===== config.mk =====
export PLATFORM = asap7
export DESIGN_NAME = uart_cmd_responder
export DESIGN_NICKNAME = d
export VERILOG_FILES = /design/src/rtl/uart_cmd_responder.sv
export SDC_FILE = /design/constraint.sdc
export NUM_CORES = 1
export LEC_CHECK = 0
export ABC_AREA = 1
export BUFFER_PORTS_ARGS = -buffer_cell BUFx2_ASAP7_75t_R
export CAP_MARGIN = 20
export CORE_MARGIN = 1.5
export CORE_UTILIZATION = 25
export CORNER = BC
export DETAILED_ROUTE_END_ITERATION = 16
export GPL_TIMING_DRIVEN = 1
export PLACE_DENSITY_LB_ADDON = 0.08
export SLEW_MARGIN = 30
export SYNTH_ARGS = -nofsm -noshare
export SYNTH_HDL_FRONTEND = slang
export SYNTH_SLANG_ARGS = --single-unit

===== constraint.sdc =====
# times in ps, capacitances in fF
create_clock -name clk_in -period 1060 [get_ports clk_in]
set_input_delay 212 -clock clk_in [delete_from_list [all_inputs] [get_ports clk_in]]
set_output_delay 212 -clock clk_in [all_outputs]
set_load 0.5 [all_outputs]

===== src/rtl/uart_cmd_responder.sv =====
// Parses 5-byte UART command frames, runs one register-bus access and returns a
// paced 4-byte response. Optional inter-byte timeout: define UART_CMD_TIMEOUT_EN.
//
// state    | meaning
// IDLE     | hunting for the 0x55 header, busy low
// GET_CMD  | waiting for CMD byte
// GET_ADDR | waiting for ADDR byte
// GET_DATA | waiting for DATA byte
// GET_CSUM | waiting for CSUM byte, decides status and strobe
// EXEC     | bus strobe cycle (reg_wr or reg_rd, or none on error)
// RD_WAIT  | capture reg_rdata
// TX_LOAD  | tx_enable pulse for response byte idx
// TX_GAP   | pacing delay before the next response byte
module uart_cmd_responder #(
  parameter logic [31:0] CLK_FREQ      = 32'd50_000_000,
  parameter logic [31:0] UART_BAUD     = 32'd115200,
  parameter int unsigned TX_GAP_BITS   = 11,
  parameter int unsigned TIMEOUT_BYTES = 4
) (
  input  logic       clk_in,
  input  logic       rst_n,
  input  logic [7:0] rx_data,
  input  logic       rx_done,
  output logic [7:0] tx_data,
  output logic       tx_enable,
  output logic [7:0] reg_addr,
  output logic [7:0] reg_wdata,
  output logic       reg_wr,
  output logic       reg_rd,
  input  logic [7:0] reg_rdata,
  output logic       busy
);

  localparam logic [31:0] BIT_CYC = CLK_FREQ / UART_BAUD;
  localparam logic [31:0] TX_GAP  = 32'(TX_GAP_BITS) * BIT_CYC;
  localparam logic [7:0]  CMD_HDR = 8'h55;
  localparam logic [7:0]  RSP_HDR = 8'h5A;
  localparam logic [7:0]  CMD_WR  = 8'h01;
  localparam logic [7:0]  CMD_RD  = 8'h02;

  typedef enum logic [3:0] {
    IDLE, GET_CMD, GET_ADDR, GET_DATA, GET_CSUM, EXEC, RD_WAIT, TX_LOAD, TX_GAP_S
  } state_t;

  state_t      state;
  logic [7:0]  cmd;
  logic [1:0]  status;
  logic [7:0]  resp_data;
  logic [1:0]  idx;
  logic [31:0] gap_cnt;
  logic [7:0]  frame_sum;
  logic        csum_ok;
  logic [7:0]  next_byte;

  // reg_addr and reg_wdata double as the ADDR/DATA frame latches
  assign frame_sum = cmd + reg_addr + reg_wdata;
  assign csum_ok   = (frame_sum == rx_data);

  always_comb begin
    next_byte = RSP_HDR;
    case (idx + 2'd1)
      2'd1:    next_byte = {6'd0, status};
      2'd2:    next_byte = resp_data;
      2'd3:    next_byte = {6'd0, status} + resp_data;
      default: next_byte = RSP_HDR;
    endcase
  end

`ifdef UART_CMD_TIMEOUT_EN
  localparam logic [31:0] TIMEOUT_CYC = 32'(TIMEOUT_BYTES) * 32'd10 * BIT_CYC;
  logic [31:0] to_cnt;
  logic        in_frame;
  assign in_frame = (state == GET_CMD) || (state == GET_ADDR) ||
                    (state == GET_DATA) || (state == GET_CSUM);
`endif

  always_ff @(posedge clk_in or negedge rst_n) begin
    if (!rst_n) begin
      state     <= IDLE;
      tx_data   <= 8'd0;
      tx_enable <= 1'b0;
      reg_addr  <= 8'd0;
      reg_wdata <= 8'd0;
      reg_wr    <= 1'b0;
      reg_rd    <= 1'b0;
      busy      <= 1'b0;
      cmd       <= 8'd0;
      status    <= 2'd0;
      resp_data <= 8'd0;
      idx       <= 2'd0;
      gap_cnt   <= 32'd0;
`ifdef UART_CMD_TIMEOUT_EN
      to_cnt    <= 32'd0;
`endif
    end else begin
      tx_enable <= 1'b0;
      reg_wr    <= 1'b0;
      reg_rd    <= 1'b0;
      case (state)
        IDLE: begin
          if (rx_done && rx_data == CMD_HDR) begin
            state <= GET_CMD;
            busy  <= 1'b1;
`ifdef UART_CMD_TIMEOUT_EN
            to_cnt <= TIMEOUT_CYC - 32'd1;
`endif
          end
        end
        GET_CMD: if (rx_done) begin
          cmd   <= rx_data;
          state <= GET_ADDR;
        end
        GET_ADDR: if (rx_done) begin
          reg_addr <= rx_data;
          state    <= GET_DATA;
        end
        GET_DATA: if (rx_done) begin
          reg_wdata <= rx_data;
          state     <= GET_CSUM;
        end
        GET_CSUM: if (rx_done) begin
          // checksum error outranks an unknown command
          if (!csum_ok)                         status <= 2'd1;
          else if (cmd != CMD_WR && cmd != CMD_RD) status <= 2'd2;
          else                                  status <= 2'd0;
          resp_data <= (csum_ok && cmd == CMD_WR) ? reg_wdata : 8'd0;
          reg_wr    <= csum_ok && (cmd == CMD_WR);
          reg_rd    <= csum_ok && (cmd == CMD_RD);
          state     <= EXEC;
        end
        EXEC: begin
          if (reg_rd) begin
            state <= RD_WAIT;
          end else begin
            idx       <= 2'd0;
            tx_data   <= RSP_HDR;
            tx_enable <= 1'b1;
            state     <= TX_LOAD;
          end
        end
        RD_WAIT: begin
          resp_data <= reg_rdata;
          idx       <= 2'd0;
          tx_data   <= RSP_HDR;
          tx_enable <= 1'b1;
          state     <= TX_LOAD;
        end
        TX_LOAD: begin
          gap_cnt <= TX_GAP - 32'd1;
          state   <= TX_GAP_S;
        end
        TX_GAP_S: begin
          if (gap_cnt == 32'd0) begin
            if (idx == 2'd3) begin
              state <= IDLE;
              busy  <= 1'b0;
            end else begin
              idx       <= idx + 2'd1;
              tx_data   <= next_byte;
              tx_enable <= 1'b1;
              state     <= TX_LOAD;
            end
          end else begin
            gap_cnt <= gap_cnt - 32'd1;
          end
        end
        default: begin
          state <= IDLE;
          busy  <= 1'b0;
        end
      endcase
`ifdef UART_CMD_TIMEOUT_EN
      if (in_frame) begin
        if (rx_done) begin
          to_cnt <= TIMEOUT_CYC - 32'd1;
        end else if (to_cnt == 32'd0) begin
          state <= IDLE;
          busy  <= 1'b0;
        end else begin
          to_cnt <= to_cnt - 32'd1;
        end
      end
`endif
    end
  end

endmodule


# --- Word-level counts from Yosys, hierarchy flattened ---
# Index checks and enable logic that the tools add are counted.
word_totals:
  wordCells: 103
  register_bits: 84
  output_inout_bits: 28
classes:
  bitwise_logic: 1
  n_mux: 37
  reduce_logical: 19
  n_addsub: 5
  eq_ne: 28
op_table:
  columns: ["op", "count"]
  rows:
  - ["$pmux 32 s2", 1]
  - ["$pmux 8 s3", 2]
  - ["$mux 8", 5]
  - ["$pmux 4 s9", 1]
  - ["$logic_not 32->1", 1]
  - ["$mux 32", 1]
  - ["$sub 32x1->32 const B", 1]
  - ["$mux 4", 6]
  - ["$ne 2x2->1 const B", 10]
  - ["$add 8x8->8", 2]
  - ["$eq 4x3->1 const B", 4]
  - ["$pmux 8 s2", 1]
  - ["$reduce_and 2->1", 6]
  - ["$mux 1", 11]
  - ["$mux 2", 5]
  - ["$add 2x8->8", 1]
  - ["$eq 4x2->1 const B", 2]
  - ["$eq 8x1->1 const B", 1]
  - ["$eq 8x2->1 const B", 1]
  - ["$eq 8x7->1 const B", 1]
  - ["$eq 8x8->1", 1]
  - ["$ne 8x1->1 const B", 1]
  - ["$ne 8x2->1 const B", 1]
  - ["$reduce_and 4->1", 2]
  - ["other kinds (15)", 22]

# --- Logic depth before layout (Yosys ltp) ---
# Gate-level depths: netlist (run 1).
logic_depth:
  word_depth: 7
  ltp_mapped: 16
  ltp_nobuf: 16

# --- Least setup slack after synthesis (run 1) ---
# OpenSTA, ideal clock, no wires.
synth_path:
  path_type: "input -> register"
  start: "in rx_done"
  end: "reg resp_data[0]"
  setup_slack_ps: 674.6
  n_path_buf: 1
  arrival_time_ps: 370.0
  required_time_ps: 1044.6
  stages: 10
  cell_sequence: "BUFx2 AND3x1 AND3x1 AND2x2 NAND3x1 NOR3x1 NAND2x1 INVx1 NAND2x1 OAI21x1"
synth_between:
  elab_chain_len: 2
synth_lines:
  columns: ["element", "line_no", "source"]
  rows:
  - ["start: declaration", "23", "input logic rx_done,"]
  - ["$ne 2x2->1 (no line)", null, null]
  - ["$reduce_and 2->1 (no line)", null, null]
  - ["end signal: assignment", "126", "resp_data <= (csum_ok && cmd == CMD_WR) ? reg_wdata : 8'd0;"]
  - ["end signal: assignment", "142", "resp_data <= reg_rdata;"]
  - ["end: declaration", "48", "logic [7:0] resp_data;"]
# Every way passes these cells.
# A chain may end at the register's enable or synchronous reset.

# --- Worst setup path after layout (run 1) ---
layout_path:
  start: "reg state[0]"
  end: "reg gap_cnt[5]"
layout_between:
  elab_chain_len: 3
  elab_cells_between_ends: 6
layout_lines:
  columns: ["element", "line_no", "source"]
  rows:
  - ["start: declaration", "45", "state_t state;"]
  - ["start signal: assignment", "79", "state <= IDLE;"]
  - ["start signal: assignment", "102", "state <= GET_CMD;"]
  - ["start signal: assignment", "111", "state <= GET_ADDR;"]
  - ["$eq 4x4->1 / $eq 4x3->1 (equally long branches)", "99", "case (state)"]
  - ["$ne 2x2->1 (no line) / $reduce_bool 2->1 (equally long branches)", null, null]
  - ["$reduce_and 2->1 (no line)", null, null]
  - ["end signal: assignment", "149", "gap_cnt <= TX_GAP - 32'd1;"]
  - ["end signal: assignment", "164", "gap_cnt <= gap_cnt - 32'd1;"]
  - ["end: declaration", "50", "logic [31:0] gap_cnt;"]
# Several ways; a longest one is shown, not always the timed one.

==> summary.md, run 1 <==
| Metric | Value |
|---|---|
| Synth Flop Type | DFFASRHQNx1 |
| Area leader, netlist | DFFASRHQNx1 |
| Post-CTS Repair Setup Buffers | 0 |
| Reg2Reg Capture Point | gap_cnt[5] |
| Setup WS post-layout | 607 ps |
| Ant diodes | 0 |
| Clock period minus worst slack | 453 ps |
| DR WL/cell | 2.03 um |
| Fin crit share | 42.7% |
| Unrepaired setup endpoints after global routing | false |
| Cell family with most CP delay | simple AND/OR/NAND/NOR gates |
| Worst reg-to-reg path cell count | 7 |
| Drt drc | 0 |
| Synth Cell Area | 86.1 sq um |
| Final nets | 789 |
| Mean Syn Cell Area | 0.135 sq um |
| Seq/Total Area, Yosys | 37.0% |
| Most area-consuming cells after synthesis | DFFASRHQNx1 37%, NAND2x1 10%, NOR2x1 6.0% |
| Comb pwr share | 62.5% |
| CP bufs+invs | 1 |
| Area delta synth->final | 13.1% |
| Antenna-violating nets left | 0 |
| DP Cell Count | 886 |
| # rows | 68 |
| P_sw | 0.322 mW |
| Cell Pwr Density | 7310 nW/um^2 |
| End point of the critical path | gap_cnt[5] |
| Area occupied by multi-input gates | 47.6 sq um |
| Final setup violation count | 0 |
| Initial detailed-routing violation count | 88 |
| Setup TNS | 0 ps |
| Fraction of registers with async set/reset | 100% |
| CTS tree | built |
| GRT overflow | 0 |
| Clock Latency Late Sink | 50 ps |
| Hold Fails Final Rpt | 0 |
| Clock Power Share | 11.8% |
| Share of power burned in registers | 25.7% |
| Register area | 31.8 sq um |
| Worst Setup SP | state[0] |
| Pint | 0.390 mW |
| Top layer in use | M5 |
| Vias per inst | 6.12 |
| RD Place Congestion | 0.520 |
| M4 WL post-DR | 96 um |
| Max frequency | 2210 MHz |
| VDD IR max | 1.54 mV |
| Launch point of the worst reg-to-reg path | state[0] |
| Max-Cap Viols | 0 |
| Number of global-route vias before repair | 5326 |
| Crit path depth | 7 |
| Post-DP HPWL | 1380 um |
| Critical path cell sequence | AND3x1 > NAND2x1 > INVx1 > NAND2x2 > NAND2x2 > NAND2x1 > NAND2x1 |
| Final Max Slew Viols | 0 |
| Largest net degree at the start of global routing | 58 |
| IO buf count | 46 |
| Die area | 465 sq um |
| Cell variety after synth | 38 |
| Slew @ Worst Pin | 174 ps |
| Cts bufs inserted | 9 |
| Worst min path class | reg2reg |
| Die X | 21.6 um |
| Global router's overall resource usage | 5.00% |
| Pre-CTS WS | 604 ps |
| First-pass GRT wire length | 2890 um |
| Max Root-Sink Buffers | 2 |
| Normalized max-slew margin | 45.7% |
| Fin util | 28.6% |
| CTS Hold Buffers Added | 0 |
| Vias | 5523 |
| Root Buffer | BUFx4 |
| Worst EP required | 1106 ps |
| Reg2reg setup slack | 607 ps |
| Clk sink count | 84 |
| Setup crit end kind | register |
| Clk slew on worst S/H paths | 22 ps |
| CP arrival | 498 ps |
| Mapped Cells | 638 |
| Commonest non-fill, non-tap cells in the layout | 111 x INVx1, 102 x NAND2x1, 84 x DFFASRHQNx1, 84 x TIEHIx1, 59 x NOR2x1 |
| M2 WL | 717 um |
| Post-CTS Resized | 0 |
| Final Skew | 3.78 ps |
| Placeable Area | 340 sq um |
| Most used cell, CP | NAND2x1 |
| Leakage power | 49.0 nW |
| Wirelength, routed | 1830 um |
| Fraction of layout cells with a size suffix above 1 | 19.5% |
| I/O pin count | 47 |
| Status | completed |
| CP max stage delay | 105 ps |
| Die Y | 21.6 um |
| Synth Warn # | 1 |
| Slowest stage cell, crit path | NAND2x2 |
| CP max FO | 27 |
| Switching fraction of total power | 45.2% |
| Fillers | 1603 |
| Seq cells post-synth | 84 |
| M3 wire length | 985 um |
| Critical path class | reg2reg |
| Initial Utilization | 25.3% |
| DRT Pass-1 Iters | 4 |
| Overall power after layout | 0.712 mW |
| H-Tree Depth | 3 |
| Commonest non-fill, non-tap cell in the layout | INVx1 |
| Worst Setup Start Kind | register |
| Post-synth top area share | 37.0% |
| Non-filler cells, final | 902 |
-- registers in the layout, summed over array words and instances (netlist names) --
signal / cells
busy: 1
cmd: 8
gap_cnt: 32
idx: 2
reg_addr: 8
reg_rd: 1
reg_wdata: 8
reg_wr: 1
resp_data: 8
state: 4
status: 2
tx_data: 8
tx_enable: 1
-- synth_stat cells (all sizes together) (7+ instances only) --
master / instances
NAND3: 27
BUF: 18
OAI21: 40
INV: 113
AOI21: 10
AND3: 16
OA21: 17
FA: 9
NOR3: 7
XOR2: 21
DFFASRHQN: 84
XNOR2: 8
AND2: 12
NOR2: 63
NAND2: 108
AOI22: 8
AO21: 42
-- stage by stage --
stage	area [sq um]	hold WS, ps
detailed placement	95.5	38.3
finish	97.4	38.4
global placement	95.5	38.3
global route	97.4	40.2
floorplan	89.8	37.0
CTS	97.4	38.6
-- area by class of cell --
cell class | instances | area share [%]
tie | 84 | 3.77
tap | 136 | 4.07
timing repair buffer | 47 | 3.53
sequential | 84 | 32.7
inverter | 113 | 5.10
clock inverter | 4 | 0.374
clock buffer | 12 | 1.54
multi-input combinational | 422 | 48.9
-- worst min path at each step --
stage | cells past startpoint | slack (ps) | endpoint | start
final | 1 | 38 | tx_data[6] | tx_data[6]
after floorplan | 1 | 37 | tx_data[3] | tx_data[3]
after CTS | 1 | 39 | tx_data[7] | tx_data[7]
after detailed placement | 1 | 38 | tx_data[7] | tx_data[7]
after global placement | 1 | 38 | tx_data[7] | tx_data[7]
after global routing | 1 | 40 | tx_data[7] | tx_data[7]
-- logic make-up (layout without fill, tap and decap cells) --
kind of cell,Yosys count,in the layout,share of synthesized area (%)
buffers and inverters,131,176,7.68
adder cells (fa/ha/maj),11,11,2.44
flip-flops,84,84,37.0
XOR/XNOR,29,29,5.40
AND/OR/NAND/NOR,250,250,30.6
AO/OA/AOI/OAI,132,132,16.8
other,1,84,0.0508
-- layer usage --
metal  vias up  track usage, %
M7           -               0
M6           0               0
M5           0            1.09
M4          31            1.71
M3         157            11.0
M2        3169            10.4
M1        2166               -
-- power by group through the flow --
| stage | clock network, mW | logic [mW] | registers, mW |
|---|---|---|---|
| final | 0.0841 | 0.445 | 0.183 |
| after global routing | 0.0906 | 0.472 | 0.186 |
| after CTS | 0.0869 | 0.452 | 0.183 |
| after detailed placement | 0 | 0.452 | 0.187 |
| after global placement | 0 | 0.451 | 0.187 |
| after floorplan | 0 | 0.401 | 0.182 |
(Power assumes the default switching activity.)
==> run 2, diff against run 1 <==
ABC_AREA = 0   (was 1)
clock period = 370 ps   (was 1060 ps; I/O delays follow)
==> run 2 against run 1 <==
Compared with the run above: sequential power increased to 3.2 times the previous value; non-clock buffer count increased by 5; clock skew increased by 1.2 ps; clock-buffer cell count rose by 2; highest routed layer unchanged.
==> summary.md, run 2 <==
| Metric | Value |
|---|---|
| Status | completed |
| Most area-consuming cells after synthesis | DFFASRHQNx1 43%, AO21x1 7.3%, INVx1 5.1% |
| Hold Path Stages | 1 (unchanged) |
| Clk slew on worst S/H paths | 20 ps (-2 ps) |
| Die Y | 20.2 um (-6.1%) |
| Launch point of the worst reg-to-reg path | reg_wdata[1] |
| Final Skew | 4.99 ps (+1.21 ps) |
| Normalized max-slew margin | 62.2% (+17 points) |
| VDD IR max | 6.66 mV (+330%) |
| Fin util | 29.2% (+0.60 points) |
| Adder-Cell Fraction of Synth Area | 3.00% (+0.56 points) |
| Hold Path Sink | gap_cnt[12] |
| Setup crit end kind | register |
| Fin crit share | 95.6% (+53 points) |
| Wirelength, routed | 1720 um (-6.0%) |
| Mapped Cells | 530 (-17%) |
| Synth Warn # | 1 (unchanged) |
| Area leader, netlist | DFFASRHQNx1 |
| Commonest cells post-synth | 87 x INVx1, 84 x DFFASRHQNx1, 62 x AO21x1, 32 x NOR2x1, 25 x AND3x1 |
| Reg2reg setup slack | 16 ps (-591 ps) |
| Post-synth top area share | 42.8% (+5.9 points) |
| Cts bufs inserted | 9 (unchanged) |
| I/O pin count | 47 (unchanged) |
| M2 WL | 797 um (+11%) |
| Cell variety after synth | 40 (+5.3%) |
| Global router's overall resource usage | 5.18% (+0.18 points) |
| Commonest non-fill, non-tap cell in the layout | INVx1 |
| CP arrival | 390 ps (-108 ps) |
| Pint | 1.23 mW (+220%) |
| H-Tree Depth | 3 (unchanged) |
| Fraction of registers with async set/reset | 100% (unchanged) |
| Largest net degree at the start of global routing | 33 (-43%) |
| Seq/Total Area, Yosys | 42.8% (+5.9 points) |
| M3 wire length | 793 um (-19%) |
| Max reg flops | 32 (unchanged) |
| Final setup violation count | 0 (unchanged) |
| Pre-CTS WS | 4.94 ps (-599 ps) |
| Ant diodes | 0 (unchanged) |
| CTS tree | built |
| RD Place Congestion | 0.535 (+2.9%) |
| Post-DP HPWL | 1270 um (-7.9%) |
| Leakage power | 43.3 nW (-12%) |
| Hold path start | gap_cnt[12] |
| Initial detailed-routing violation count | 115 (+31%) |
| Initial Utilization | 25.4% (+0.032 points) |
| Largest family of logic cells by synthesized area | compound AO/OA/AOI/OAI gates |
| Worst EP required | 406 ps (-699 ps) |
| CP max stage delay | 62 ps (-44 ps) |
| Synth Flop Type | DFFASRHQNx1 |
| Worst Setup Start Kind | register |
| Max frequency | 2830 MHz (+28%) |
| Cell Pwr Density | 23800 nW/um^2 (+230%) |
| Placeable Area | 293 sq um (-14%) |
| Slowest stage cell, crit path | FAx1 |
| Vias | 5256 (-4.8%) |
| Reg with most FFs | gap_cnt |
| Synth Cell Area | 74.3 sq um (-14%) |
| Max Root-Sink Buffers | 2 (unchanged) |
| M3 Use GR | 9.71% (-1.3 points) |
| Root Buffer | BUFx4 |
| Die X | 20.2 um (-6.1%) |
| Clk sink count | 84 (unchanged) |
| Antenna-violating nets left | 0 (unchanged) |
| Number of global-route vias before repair | 4824 (-9.4%) |
| Area delta synth->final | 15.3% |
| M4 WL post-DR | 82 um (-15%) |
| Vias per inst | 6.68 (+9.1%) |
| Worst reg-to-reg path cell count | 9 (+2) |
| Post-CTS Resized | 0 (unchanged) |
| Max-Cap Viols | 0 (unchanged) |
| GR Layer Usage M4 | 1.29% (-0.42 points) |
| Slew @ Worst Pin | 121 ps (-52.9 ps) |
| Switching fraction of total power | 39.6% (-5.6 points) |
| Setup WS post-layout | 16.4 ps (-591 ps) |
| Worst min path class | reg2reg |
| Mean Syn Cell Area | 0.140 sq um (+3.9%) |
| Layer with the highest usage | M2 |
| P_sw | 0.809 mW (+150%) |
| Compound-Gate Fraction of Synth Area | 22.9% (+6.1 points) |
| M2 Resource Use GR | 13.0% (+2.6 points) |
| IO buf count | 46 (unchanged) |
| Most frequent cell after synthesis | INVx1 |
| Commonest non-fill, non-tap cells in the layout | 87 x INVx1, 84 x DFFASRHQNx1, 84 x TIEHIx1 |
| Fraction of layout cells with a size suffix above 1 | 24.8% (+5.4 points) |
| DR WL/cell | 2.19 um (+7.8%) |
| Unrepaired setup endpoints after global routing | false |
| CP max FO | 12 (-56%) |
| DP Cell Count | 770 (-13%) |
| Comb pwr share | 58.4% (-4.1 points) |
| Final nets | 684 (-13%) |
| First-pass GRT wire length | 2680 um (-7.2%) |
| Non-filler cells, final | 787 (-13%) |
| GRT overflow | 0 (unchanged) |
| Share of power burned in registers | 28.9% (+3.2 points) |
| Clock Power Share | 12.7% (+0.9 points) |
| Critical path class | reg2reg |
| Seq cells post-synth | 84 (unchanged) |
| Reg2Reg Capture Point | reg_rd |
| Hold Fails Final Rpt | 0 (unchanged) |
| DRT Pass-1 Iters | 2 (-2) |
| Final Max Slew Viols | 0 (unchanged) |
| Post-synthesis xor/xnor area fraction | 4.75% (-0.65 points) |
| Setup TNS | 0 ps (unchanged) |
| Critical path cell sequence | FAx1 > NAND2x1 > FAx1 > MAJx2 > MAJx2 > XNOR2x2 > AND4x1 > AND5x1 > AND3x1 |
| Simple-gate area share of the yosys netlist | 18.5% (-12 points) |
| Clock Latency Late Sink | 51 ps (about the same) |
| Drt drc | 0 (unchanged) |
| Clock period minus worst slack | 354 ps (-99.0 ps) |
| # rows | 63 (-7.4%) |
| Die area | 410 sq um (-12%) |
-- run 2: cell count changes after synthesis, moves of 16 or more --
cell / delta
NAND2x1: -86
NOR2x1: -27
INVx1: -24
NAND3x1: -23
OAI21x1: -23
AO21x1: +20
AND4x1: +18
XOR2x2: -18
AO22x1: +16
-- run 2: worst max-delay path by stage --
stage,end,from,cells after the start,slack [ps]
floorplan,reg_rd,reg_wdata[2],10,26
global placement,reg_rd,cmd[2],9,7
detailed placement,reg_rd,reg_addr[2],9,5
CTS,reg_rd,reg_addr[2],9,1
global route,reg_rd,reg_wdata[1],9,1
finish,reg_rd,reg_wdata[1],9,16
-- run 2: repair_timing --
item / in CTS / in global routing
hold buffers: 0 / 0
endpoints found under the setup margin: 0 / 4
hold endpoints to repair: 0 / 0
setup buffers: 0 / 1
-- run 2: layout make-up --
type                    instances  area (sq um)
clock inverters                 2         0.146
inverters                      89          3.98
multi-input cells             336          36.6
repair buffers                 52          3.88
flip-flops and latches         84          31.8
well taps                     126          3.67
fillers                      1417           207
tie cells                      84          3.67
clock buffers                  14          1.91
-- run 2: critical path, delay by kind of cell, from the launching register on --
family                     cells  cell delay, ps
and+or+nand+nor                4             125
xor gates and xnor gates       1              21
adders and majority gates      4             132
DFF                            1              60
-- run 2: logic make-up after synthesis --
logic type | Yosys count
buf+inv | 109
other cells | 1
compound gates | 159
flops | 84
xor+xnor | 22
simple gates | 143
fa+ha+maj | 12
-- run 2: metrics by stage --
stage / power (mW) / hold WS (ps) / cell area (sq um)
2_1_floorplan: 1.65 / 36.8 / 77.9
5_1_grt: 2.13 / 36.6 / 85.7
6_report: 2.04 / 38.2 / 85.7
3_3_place_gp: 1.79 / 38.1 / 83.5
4_1_cts: 2.05 / 37.2 / 85.6
3_5_place_dp: 1.79 / 38.2 / 83.5
-- run 2: metal layers --
layer  share of wire [%]  up-vias
M1                     -     1949
M2                    46     3073
M3                    46      200
M4                   4.8       34
M5                   2.8        0
M6                     0        0
M7                     0        -
-- run 2: power by group through the flow --
stage               logic [mW]  clock network, mW  registers (mW)
finish                    1.19              0.259           0.590
floorplan                 1.08                  0           0.566
global route              1.26              0.277           0.600
CTS                       1.20              0.266           0.591
global placement          1.19                  0           0.598
detailed placement        1.19                  0           0.599
